===== src/rtl/seq_detect_param.sv =====
// Serial pattern detector with overlap control and optional saturating match counter.
// Define SEQ_DET_CNT_EN to add the match_cnt port and its counter.
module seq_detect_param #(
  parameter int          PAT_LEN = 5,
  parameter logic [15:0] PATTERN = 16'b0000_0000_0001_1101,
  parameter int          CNT_W   = 16
) (
  input  logic             clk,
  input  logic             rst_n,
  input  logic             din,
  input  logic             din_vld,
  input  logic             clr,
  input  logic             overlap_en,
  output logic             match
`ifdef SEQ_DET_CNT_EN
  ,
  output logic [CNT_W-1:0] match_cnt
`endif
);

  localparam int FW = $clog2(PAT_LEN + 1);
  localparam logic [FW-1:0] FULL = FW'(PAT_LEN);

  if (PAT_LEN < 2 || PAT_LEN > 16 || CNT_W < 1) begin : g_bad_param
    $error("seq_detect_param: illegal PAT_LEN or CNT_W");
  end

  logic [PAT_LEN-1:0] hist;
  logic [PAT_LEN-1:0] hist_nxt;
  logic [FW-1:0]      fill;
  logic [FW-1:0]      fill_nxt;
  logic               hit;

  always_comb begin
    hist_nxt = {hist[PAT_LEN-2:0], din};
    fill_nxt = (fill == FULL) ? fill : fill + 1'b1;
    hit      = din_vld && (fill_nxt == FULL) && (hist_nxt == PATTERN[PAT_LEN-1:0]);
  end

  // A non-overlapping hit empties the fill count so none of its bits are reused.
  always_ff @(posedge clk or negedge rst_n) begin
    if (!rst_n) begin
      hist  <= '0;
      fill  <= '0;
      match <= 1'b0;
    end else if (clr) begin
      hist  <= '0;
      fill  <= '0;
      match <= 1'b0;
    end else begin
      match <= hit;
      if (din_vld) begin
        hist <= hist_nxt;
        fill <= (hit && !overlap_en) ? '0 : fill_nxt;
      end
    end
  end

`ifdef SEQ_DET_CNT_EN
  always_ff @(posedge clk or negedge rst_n) begin
    if (!rst_n) begin
      match_cnt <= '0;
    end else if (clr) begin
      match_cnt <= '0;
    end else if (hit && (match_cnt != {CNT_W{1'b1}})) begin
      match_cnt <= match_cnt + 1'b1;
    end
  end
`endif

endmodule


===== config.mk =====
export PLATFORM = ihp-sg13g2
export DESIGN_NAME = seq_detect_param
export DESIGN_NICKNAME = d
export VERILOG_FILES = /design/src/rtl/seq_detect_param.sv
export SDC_FILE = /design/constraint.sdc
export NUM_CORES = 1
export LEC_CHECK = 0
export CAP_MARGIN = 20
export CORE_AREA = 22 22 85 88
export CTS_CLUSTER_DIAMETER = 80
export DETAILED_ROUTE_END_ITERATION = 12
export DIE_AREA = 0 0 107 110
export DONT_BUFFER_PORTS = 1
export PLACE_DENSITY = 0.3
export SETUP_SLACK_MARGIN = 0.15
export SLEW_MARGIN = 10
export SYNTH_ARGS = -nofsm -noshare
export SYNTH_HDL_FRONTEND = slang
export SYNTH_SLANG_ARGS = --single-unit

===== constraint.sdc =====
create_clock -name clk -period 1.2 [get_ports clk]
set_input_delay 0.24 -clock clk [delete_from_list [all_inputs] [get_ports clk]]
set_output_delay 0.24 -clock clk [all_outputs]
set_load 0.01 [all_outputs]

# ---- Word level (Yosys, flattened, before mapping)
# Cells that the tools add are included.
dict set report classes {
  n_addsub 1
  mul 0
  div_mod_pow 0
  order_cmp 0
  n_eq_ne 3
  shifts 0
  n_mux 7
  bitwise_logic 0
  n_reduce_logical 5
}
# operator count
set op_table {}
lappend op_table {{$mux W3} 4}
lappend op_table {{$mux W4} 2}
lappend op_table {{$eq A3 B3 Y1 const B} 2}
lappend op_table {{$eq A5 B5 Y1 const B} 1}
lappend op_table {{$add A3 B1 Y3 const B} 1}
lappend op_table {{$logic_and A1 B1 Y1} 3}
lappend op_table {{$reduce_bool A2 Y1} 1}
lappend op_table {{$logic_not A1 Y1} 1}
lappend op_table {{$mux W1} 1}
dict set report word_totals {
  ff_bits 8
  latch_bits 0
  mem_bits_rw 0
  mem_bits_ro 0
  in_bits 6
  out_inout_bits 1
  wordCells 19
  mem_count 0
}

# ---- Logic depth before layout (Yosys ltp)
# Gate-level depths: netlist of the first run.
dict set report depth {
  depth_word 9
  depth_mapped 4
  ltp_nobuf 3
}

# ---- Worst setup path after synthesis of the first run
# OpenSTA, ideal clock, no wires.
dict set report synth_path {
  path_kind {input port to flip-flop}
  start {input port din_vld}
  end {register fill[2]}
  setup_ns 0.138
  t_arrival_ns 0.611
  t_required_ns 1.062
  slack_ns 0.451
  cell_stages 4
  n_path_buf 1
  path_cell_list {buf_8 -> nand3_1 -> or2_1 -> a221oi_1}
}
dict set report synth_via {
  elab_chain_len 6
  elab_cells_between_ends 7
  classes_between {mux: 3; reduce/logical: 4}
}
# item line_no
set synth_rtl {}
lappend synth_rtl {{start: declaration} 11} ;# input logic din_vld,
lappend synth_rtl {{$logic_and A1 B1 Y1 (2 in series)} 37} ;# hit = din_vld && (fill_nxt == FULL) && (hist_nxt == PATTERN[PAT_LEN-1:0]);
lappend synth_rtl {{$logic_and A1 B1 Y1} 54} ;# fill <= (hit && !overlap_en) ? '0 : fill_nxt;
lappend synth_rtl {{$mux W3} 54}
lappend synth_rtl {{$mux W3} 52} ;# if (din_vld) begin
lappend synth_rtl {{$mux W3} 46} ;# end else if (clr) begin
lappend synth_rtl {{end signal: assignment} 54}
lappend synth_rtl {{end: declaration} 30} ;# logic [FW-1:0] fill;
# Several ways; a longest one is shown, not always the timed one. The select of a mux whose other input is x is not followed.
# A chain may end at the register's enable or synchronous reset.

# ---- Worst setup path after layout of the first run
dict set report layout_path {
  start {register fill[1]}
  end {register fill[2]}
}
dict set report layout_via {
  elab_chain_len 9
  elab_cells_between_ends 10
  classes_between {add/sub: 1; eq/ne: 2; mux: 4; reduce/logical: 3}
}
# item line_no
set layout_rtl {}
lappend layout_rtl {{$add A3 B1 Y3 or $eq A3 B3 Y1 (tied branches)} 36} ;# fill_nxt = (fill == FULL) ? fill : fill + 1'b1;
lappend layout_rtl {{$mux W3 (*)} 36}
lappend layout_rtl {{$eq A3 B3 Y1} 37}
lappend layout_rtl {{$logic_and A1 B1 Y1 (2 in series)} 37}
lappend layout_rtl {{$logic_and A1 B1 Y1} 54}
lappend layout_rtl {{$mux W3 (*)} 54}
lappend layout_rtl {{$mux W3 (*)} 52}
lappend layout_rtl {{$mux W3 (*)} 46}
# Every way passes the cells marked *; elsewhere a longest branch is shown, timed or not. The select of a mux whose other input is x is not followed.

==> qor.yml, run 1 <==
setup_path:
  r2r-start: "fill[1]"
  cp_max_fo: 4
  cp.required_ps: 1220
  crit_arrival_ps: 800
  crit_path_start: "fill[1]"
  setup.worst_path.class: "flop to flop"
  end_kind: "flop"
  start_kind: "flop"
global_routing:
  gr-total-overflow: 0
  grt_pass1_vias: 296
  grt_pass1_wl_mm: 1.81
  grt_max_degree: 12
  grt_use_total_pct: 1.55
  antenna_found_initial: 0
clock_network:
  cts_hold_buf: 0
  root_buffer: "buf_2"
  clock_latency_ps: 150
  clkTransAtPathRegs_ps: 50
  cts.sinks: 8
  cts_tree: "built"
  ctsResizeCount: 0
  cts_setup_buffers: 0
  cts_max_level: 1
  numCtsBuffers: 3
  clockBufferDepth: 2
sta:
  maxSlewHeadroom_pct: 93.5
  slew_viol_final: 0
  period_minus_slack_ps: 779
  grt_setup_unrepaired: "no"
  fmax_mhz: 1280
  period_share_pct: 64.9
  setup_viol: 0
  worst_pin_slew_ps: 164
  drv_fanout: 0
  finalSetupTns_ps: 0
  finalHoldViolations: 0
  skew_ps: 3.30
floorplan:
  nWellTaps: 0
  dieArea_um2: 11800
  die_h_um: 110
  die_width_um: 107
  io_pins: 7
  core_area_um2: 4040
  num_rows: 17
  start_util_pct: 17.2
route:
  wire_per_inst_um: 27.1
  viasPerCell: 6.28
  drtIter0Drc: 10
  num_vias: 251
  drt-total-wl_mm: 1.08
  drc: 0
  drt_first_pass_iters: 4
  antenna_left: 0
placed_design:
  dp.cells: 37
  io_buffers: 0
  routabilityCongestion: 0.460
  dp_hpwl_um: 918
power_and_ir_drop:
  total_power_uw: 490
  p_leak_uw: 0.208
  p_per_area_nw_per_um2: 702
  peakVddDrop_uv: 576
synth:
  yosysTopAreaCellShare_pct: 56.4
  seq_area_frac_synth_pct: 56.4
  ys_types: 15
  avgSynthCellArea_um2: 18.3
  synth_area_leaders: "dfrbpq_1 56%, nand2b_1 7.8%, a21oi_1 5.2%"
  yosysWarnings: 1
  synthCells: 38
  syn_nets: 44
  ys_ff_latch: 8
  yosys.area.top_type: "dfrbpq_1"
  netlist_area_um2: 695
hold_path:
  hold_start: "clr"
  min_path_type: "input pin to flop"
cells_and_area:
  fin_nets: 48
  final_common_cell: "dfrbpq_1"
  final_cell_mix: "8 x dfrbpq_1, 6 x nand2b_1, 5 x nand2_1, 4 x a21oi_1"
  drive_gt1_share_pct: 12.5
  diodes: 0
  fin_cells: 40
  syn_to_final_growth_pct: 0.522
status:
  status: "finished clean"
run:
  max-cap-violations: 0
==> final cells by class <==
type / instances / area, um^2
fillers: 302 / 3340
clock buffers: 3 / 27.2
inverters: 2 / 10.9
flip-flops and latches: 8 / 392
multi-input cells: 27 / 269
==> worst max-delay path, stage by stage (launching register included) <==
cell and delay (ps):
dfrbpq_1 210, nand2b_1 120, nor4_2 200, a221oi_1 120
==> metrics by stage <==
| stage | cell area [um^2] | worst slack, ps | hold WS [ps] | utilization [%] |
|---|---|---|---|---|
| after floorplan | 695 | 451 | 276 | - |
| after CTS | 699 | 408 | 143 | 17.3 |
| after global routing | 699 | 363 | 136 | 17.3 |
| after detailed placement | 671 | 413 | 307 | 16.6 |
| after global placement | 671 | 431 | 300 | 16.6 |
| final | 699 | 421 | 144 | 17.3 |
==> synth_stat cells <==
cell and count:
nand3_1 1, or2_1 1, nor2_1 1, a21oi_1 4, and2_1 3, a221oi_1 2
o21ai_1 1, nand2b_1 6, nand2_2 1, buf_8 1, dfrbpq_1 8, nor4_2 1
mux2_1 1, nand2_1 5, inv_1 2
==> metal layers <==
metal | vias up | track usage, % | wire [um]
Metal4 | 0 | 0 | 0
Metal2 | 112 | 3.55 | 544
Metal5 | - | 0 | 0
Metal1 | 139 | - | -
Metal3 | 0 | 2.74 | 537
==> kinds of logic (layout without fill, tap and decap cells) <==
group                  Yosys count  after routing  share of synthesized area [%]
DFF                              8              8                           56.4
AOI/OAI and AO/OA                7              7                           10.7
and+or+nand+nor                 19             19                           25.3
muxes                            1              1                           2.61
buffers and inverters            3              5                           4.96
==> sequential cells by signal, summed over array words and instances (netlist names) <==
| signal | cells |
|---|---|
| match | 1 |
| hist | 4 |
| fill | 3 |
==> worst paths after layout <==
check / cells after the start / slack, ps / endpoint
max in group asynchronous: 0 / 990 / hist[2]
setup reg to reg: 3 / 420 / fill[2]
hold reg to reg: 2 / 310 / hist[1]
setup / recovery: 3 / 420 / fill[2]
hold / removal: 1 / 140 / fill[2]
min in group asynchronous: 0 / 180 / match
==> where the power goes <==
part	switching (uW)	total, uW	internal, uW
Clock	51.4	101	49.3
Sequential	4.23	374	370
Combinational	5.54	15.3	9.71
Note: power is estimated with default switching activity, not from simulation.
==> run 2: changes to the inputs <==
clock period = 0.8 ns   (was 1.2 ns; I/O delays follow)
==> run 2 against run 1 <==
  * Fmax is 7.7% higher
  * First-iteration DRC count is 40% lower
  * Combinational power is 95% higher
  * Global-route usage hardly changed
  * Flip-flop and latch count stayed put
  * Clock skew is 1.1 ps lower
  * Critical path depth stayed put
  * Die area stayed put
  * Highest routed layer is now Metal4
  * Via count is 6.4% higher
  * Cell area is 8.3% higher
  * Routed wire length is 15% higher
  * Hold slack worse by 87 ps
==> qor.yml, run 2 (synthesis results as in run 1) <==
route:
  antenna_left: 0
  drtIter0Drc: 6
  viasPerCell: 5.80
  num_vias: 267
  drt-total-wl_mm: 1.25
  wirelength_metal2_um: 639
  wl_metal4_um: 8
  drc: 0
  top_layer_used: "Metal4"
  wire_per_inst_um: 27.1
  wl_metal3_um: 600
  drt_first_pass_iters: 4
setup_path:
  cp.required_ps: 810
  cp_max_fo: 3
  crit_arrival_ps: 740
  setup.worst_path.class: "flop to flop"
  start_kind: "flop"
  end_kind: "flop"
sta:
  worst_pin_slew_ps: 169
  maxSlewHeadroom_pct: 93.3
  period_minus_slack_ps: 723
  skew_ps: 2.19
  period_share_pct: 90.4
  finalSetupTns_ps: 0
  finalHoldViolations: 0
  setup_viol: 0
  fmax_mhz: 1380
  drv_fanout: 0
  setup_slack_ps: 76.8
  grt_setup_unrepaired: "yes"
  slew_viol_final: 0
clock_network:
  root_buffer: "buf_2"
  clock_latency_ps: 150
  clockBufferDepth: 2
  cts_tree: "built"
  cts.sinks: 8
  cts_hold_buf: 0
  clkTransAtPathRegs_ps: 50
  numCtsBuffers: 3
  cts_max_level: 1
global_routing:
  grt_max_degree: 12
  grt_use_total_pct: 1.56
  gr-total-overflow: 0
  antenna_found_initial: 0
  grt_pass1_vias: 279
  grt_pass1_wl_mm: 1.82
hold_path:
  min_path_type: "input pin to flop"
power_and_ir_drop:
  p_int_uw: 651
  peakVddDrop_uv: 4430
  p_per_area_nw_per_um2: 989
  p_seq_share_pct: 75.2
  p_leak_uw: 0.204
  p_switching_uw: 97.3
  sw_frac_of_total_pct: 13.0
  p_clk_share_pct: 20.8
  combPwrFrac_pct: 4.0
placed_design:
  routabilityCongestion: 0.466
  io_buffers: 0
  pre_cts_slack_ps: 60.4
  dp_hpwl_um: 964
status:
  status: "finished clean"
floorplan:
  start_util_pct: 17.2
  die_width_um: 107
  dieArea_um2: 11800
  io_pins: 7
  num_rows: 17
  die_h_um: 110
  nWellTaps: 0
  core_area_um2: 4040
cells_and_area:
  largest_reg_flops: 4
  final_common_cell: "buf_1"
  syn_to_final_growth_pct: 8.88
  final_cell_mix: "6 x buf_1, 5 x nand2b_1, 5 x nand2_1"
  n_fill_cell: 307
  largest-register: "hist"
  drive_gt1_share_pct: 23.9
  biggestRegsByFlops: "hist x4, fill x3, match x1"
  fin_nets: 54
  diodes: 0
run:
  max-cap-violations: 0
-- run 2: worst paths after layout --
check                          end     from  cells past startpoint  slack, ps
max                        fill[0]  hist[0]                      3         80
min                        hist[2]      clr                      1         60
max reg2reg                fill[0]  hist[0]                      3         80
min reg2reg                hist[2]  hist[1]                      2        300
max in group asynchronous  hist[0]    rst_n                      0        670
min in group asynchronous  hist[3]    rst_n                      0        100
-- run 2: layout make-up --
type	count	area (um^2)	share of cell area, %
inverter	2	10.9	1.44
multi-input combinational	27	276	36.5
timing repair buffer	6	43.5	5.76
clock buffer	3	27.2	3.60
sequential	8	399	52.8
-- run 2: critical path, stage by stage, from the launching register on --
cell and delay, ps:
dfrbpq_1 200, nand2b_1 100, nor4_2 180, a221oi_1 120
-- run 2: layer usage --
metal / vias up / global-route usage, %
Metal1: 152 / -
Metal2: 113 / 3.64
Metal3: 2 / 2.71
Metal4: 0 / 0
Metal5: - / 0
-- run 2: timing repair --
| action | CTS | global route |
|---|---|---|
| pin swaps | 4 | 5 |
| setup buffers | 5 | 1 |
| resized for setup | 3 | 3 |
| endpoints found under the setup margin | 4 | 4 |
-- run 2: through the flow --
| step | cell area, um^2 | std cells | util (%) | total power, uW | hold slack [ps] |
|---|---|---|---|---|---|
| detailed placement | 671 | 37 | 16.6 | 591 | 218 |
| global placement | 671 | 37 | 16.6 | 590 | 217 |
| global route | 757 | 46 | 18.7 | 777 | 41.8 |
| finish | 757 | 46 | 18.7 | 748 | 57.5 |
| CTS | 740 | 45 | 18.3 | 753 | 54.4 |
| floorplan | 717 | 38 | - | 598 | 213 |
-- run 2: power groups by stage --
stage	clock [uW]	sequential (uW)	combinational [uW]
CTS	163	562	28.3
detailed placement	0	568	23.1
floorplan	0	566	32.1
global placement	0	568	22.5
global route	181	562	33.9
finish	156	563	29.9
==> run 3: changes to the inputs <==
ABC_AREA = 1   (was not set)
==> run 3 against run 2 <==
  * First-iteration DRC count grew 130%
  * Final cell count grew 17%
  * Critical path depth grew 2
  * Hold slack lost 10 ps
  * Combinational power grew 63%
  * Clock power grew 7%
  * Sequential share of layout area shrank 2.8 points
  * Area after synthesis grew 2.6%
==> qor.yml, run 3 <==
status:
  status: "finished clean"
power_and_ir_drop:
  p_per_area_nw_per_um2: 995
  p_leak_uw: 0.202
  p_clk_share_pct: 20.8
  p_switching_uw: 133
  p_int_uw: 668
  combPwrFrac_pct: 6.1
  peakVddDrop_uv: 4350
  sw_frac_of_total_pct: 16.6
  p_seq_share_pct: 73.1
global_routing:
  grt_pass1_vias: 338
  grt_use_total_pct: 1.90
  antenna_found_initial: 0
  grt_max_degree: 9
  grt_pass1_wl_mm: 2.19
  gr-total-overflow: 0
cells_and_area:
  seq_area_um2: 403
  syn_to_final_growth_pct: 13.0
  n_fill_cell: 303
  largest-register: "hist"
  final_cell_mix: "8 x nand2_1, 6 x nand3_1, 6 x dfrbpq_2, 6 x buf_1"
  fin_cells: 54
  fin_nets: 62
  largest_reg_flops: 4
  multi_input_area_um2: 287
  final_common_cell: "nand2_1"
  drive_gt1_share_pct: 33.3
  diodes: 0
  biggestRegsByFlops: "hist x4, fill x3, match x1"
route:
  drc: 0
  drt-total-wl_mm: 1.45
  viasPerCell: 6.15
  wire_per_inst_um: 26.9
  drt_first_pass_iters: 2
  drtIter0Drc: 14
  num_vias: 332
  antenna_left: 0
synth:
  yosysTopAreaCellShare_pct: 55.0
  synth_compound_area_share_pct: 7.88
  syn_nets: 51
  yosysWarnings: 1
  synth_area_leaders: "dfrbpq_1 55%, nand2_1 10%, nand3_1 7.6%"
  synthMuxAreaShare_pct: 0
  yosys.area_share.simple_pct: 30.8
  ys_types: 16
  yosys.area.top_type: "dfrbpq_1"
  synthCells: 45
  avgSynthCellArea_um2: 15.8
  synth_comb_area_leader: "simple AND/OR/NAND/NOR gates"
  synthTopCellsByCount: "10 x nand2_1, 8 x dfrbpq_1, 6 x nand3_1"
  ys_ff_latch: 8
  netlist_area_um2: 713
  seq_area_frac_synth_pct: 55.0
  synth_xor_area_share_pct: 0
  synth.most_common_cell: "nand2_1"
  synthFlopType: "dfrbpq_1"
clock_network:
  clockBufferDepth: 2
  clock_latency_ps: 160
  numCtsBuffers: 3
  cts_max_level: 1
  cts.sinks: 8
  cts_hold_buf: 0
  clkTransAtPathRegs_ps: 50
  root_buffer: "buf_2"
  cts_tree: "built"
setup_path:
  cp_max_fo: 3
  start_kind: "flop"
  cp.required_ps: 850
  setup.worst_path.class: "flop to flop"
  crit_arrival_ps: 720
  end_kind: "flop"
floorplan:
  dieArea_um2: 11800
  core_area_um2: 4040
  io_pins: 7
  nWellTaps: 0
  die_h_um: 110
  num_rows: 17
  start_util_pct: 17.6
  die_width_um: 107
placed_design:
  dp_hpwl_mm: 1.03
  io_buffers: 0
  dp.cells: 45
  routabilityCongestion: 0.464
sta:
  maxSlewHeadroom_pct: 94.9
  fmax_mhz: 1490
  grt_setup_unrepaired: "yes"
  setup_viol: 0
  finalHoldViolations: 0
  period_share_pct: 83.9
  skew_ps: 1.07
  drv_fanout: 0
  slew_viol_final: 0
  worst_pin_slew_ps: 127
  finalSetupTns_ps: 0
  period_minus_slack_ps: 671
hold_path:
  min_path_type: "input pin to flop"
run:
  max-cap-violations: 0
run 3: cell type report:
class	instances	area share, %
Multi-Input combinational cell	31	35.6
Inverter	6	5.63
Timing Repair Buffer	6	5.41
Clock buffer	3	3.38
Sequential cell	8	50.0
run 3: path summary, 6_finish.rpt:
| kind | depth (start not counted) | from | endpoint | slack (ps) |
|---|---|---|---|---|
| worst max-delay path | 5 | hist[1] | fill[0] | 130 |
| worst min-delay path | 1 | clr | hist[3] | 50 |
| worst max register to register | 5 | hist[1] | fill[0] | 130 |
| worst min register to register | 2 | hist[3] | hist[3] | 300 |
| max in group asynchronous | 0 | rst_n | fill[2] | 680 |
| min in group asynchronous | 0 | rst_n | hist[0] | 90 |
run 3: metrics by stage:
stage,power [uW],utilization (%),setup WS [ps],hold slack [ps],cell area [um^2]
floorplan,612,-,207,213,713
global placement,625,17.6,98.3,217,713
detailed placement,623,17.6,129,219,713
CTS,794,19.1,133,49.8,771
global route,827,19.9,77.0,42.3,806
finish,802,19.9,129,47.4,806
run 3: layer usage:
metal	up-vias	track usage, %	share of wire (%)	wire (um)
Metal5	-	0	0	0
Metal2	156	4.66	53	774
Metal3	4	3.09	45	652
Metal4	0	0	1.7	25
Metal1	172	-	-	-
run 3: cells by family (layout without fill, tap and decap cells):
logic type,after synthesis,in the layout
flip-flops,8,8
AO/OA/AOI/OAI,6,6
buffers and inverters,6,15
AND/OR/NAND/NOR,25,25
run 3: critical path: stages, from the launching register on:
cell and delay (ps):
dfrbpq_2 220, nand2_2 60, nor2_2 70, nand3_1 110, nand2_1 50, nand2_1 50
run 3: timing repair:
item	4_1_cts	5_1_grt
gates resized for setup	4	5
pin swaps	1	3
setup buffers	3	3
setup endpoints to repair	2	4
run 3: power by group through the flow:
stage / Clock (uW) / Combinational [uW] / Sequential, uW
2_1_floorplan: 0 / 29.4 / 583
6_report: 167 / 48.7 / 586
3_5_place_dp: 0 / 35.1 / 588
5_1_grt: 184 / 56.4 / 587
3_3_place_gp: 0 / 37.3 / 588
4_1_cts: 169 / 43.3 / 582
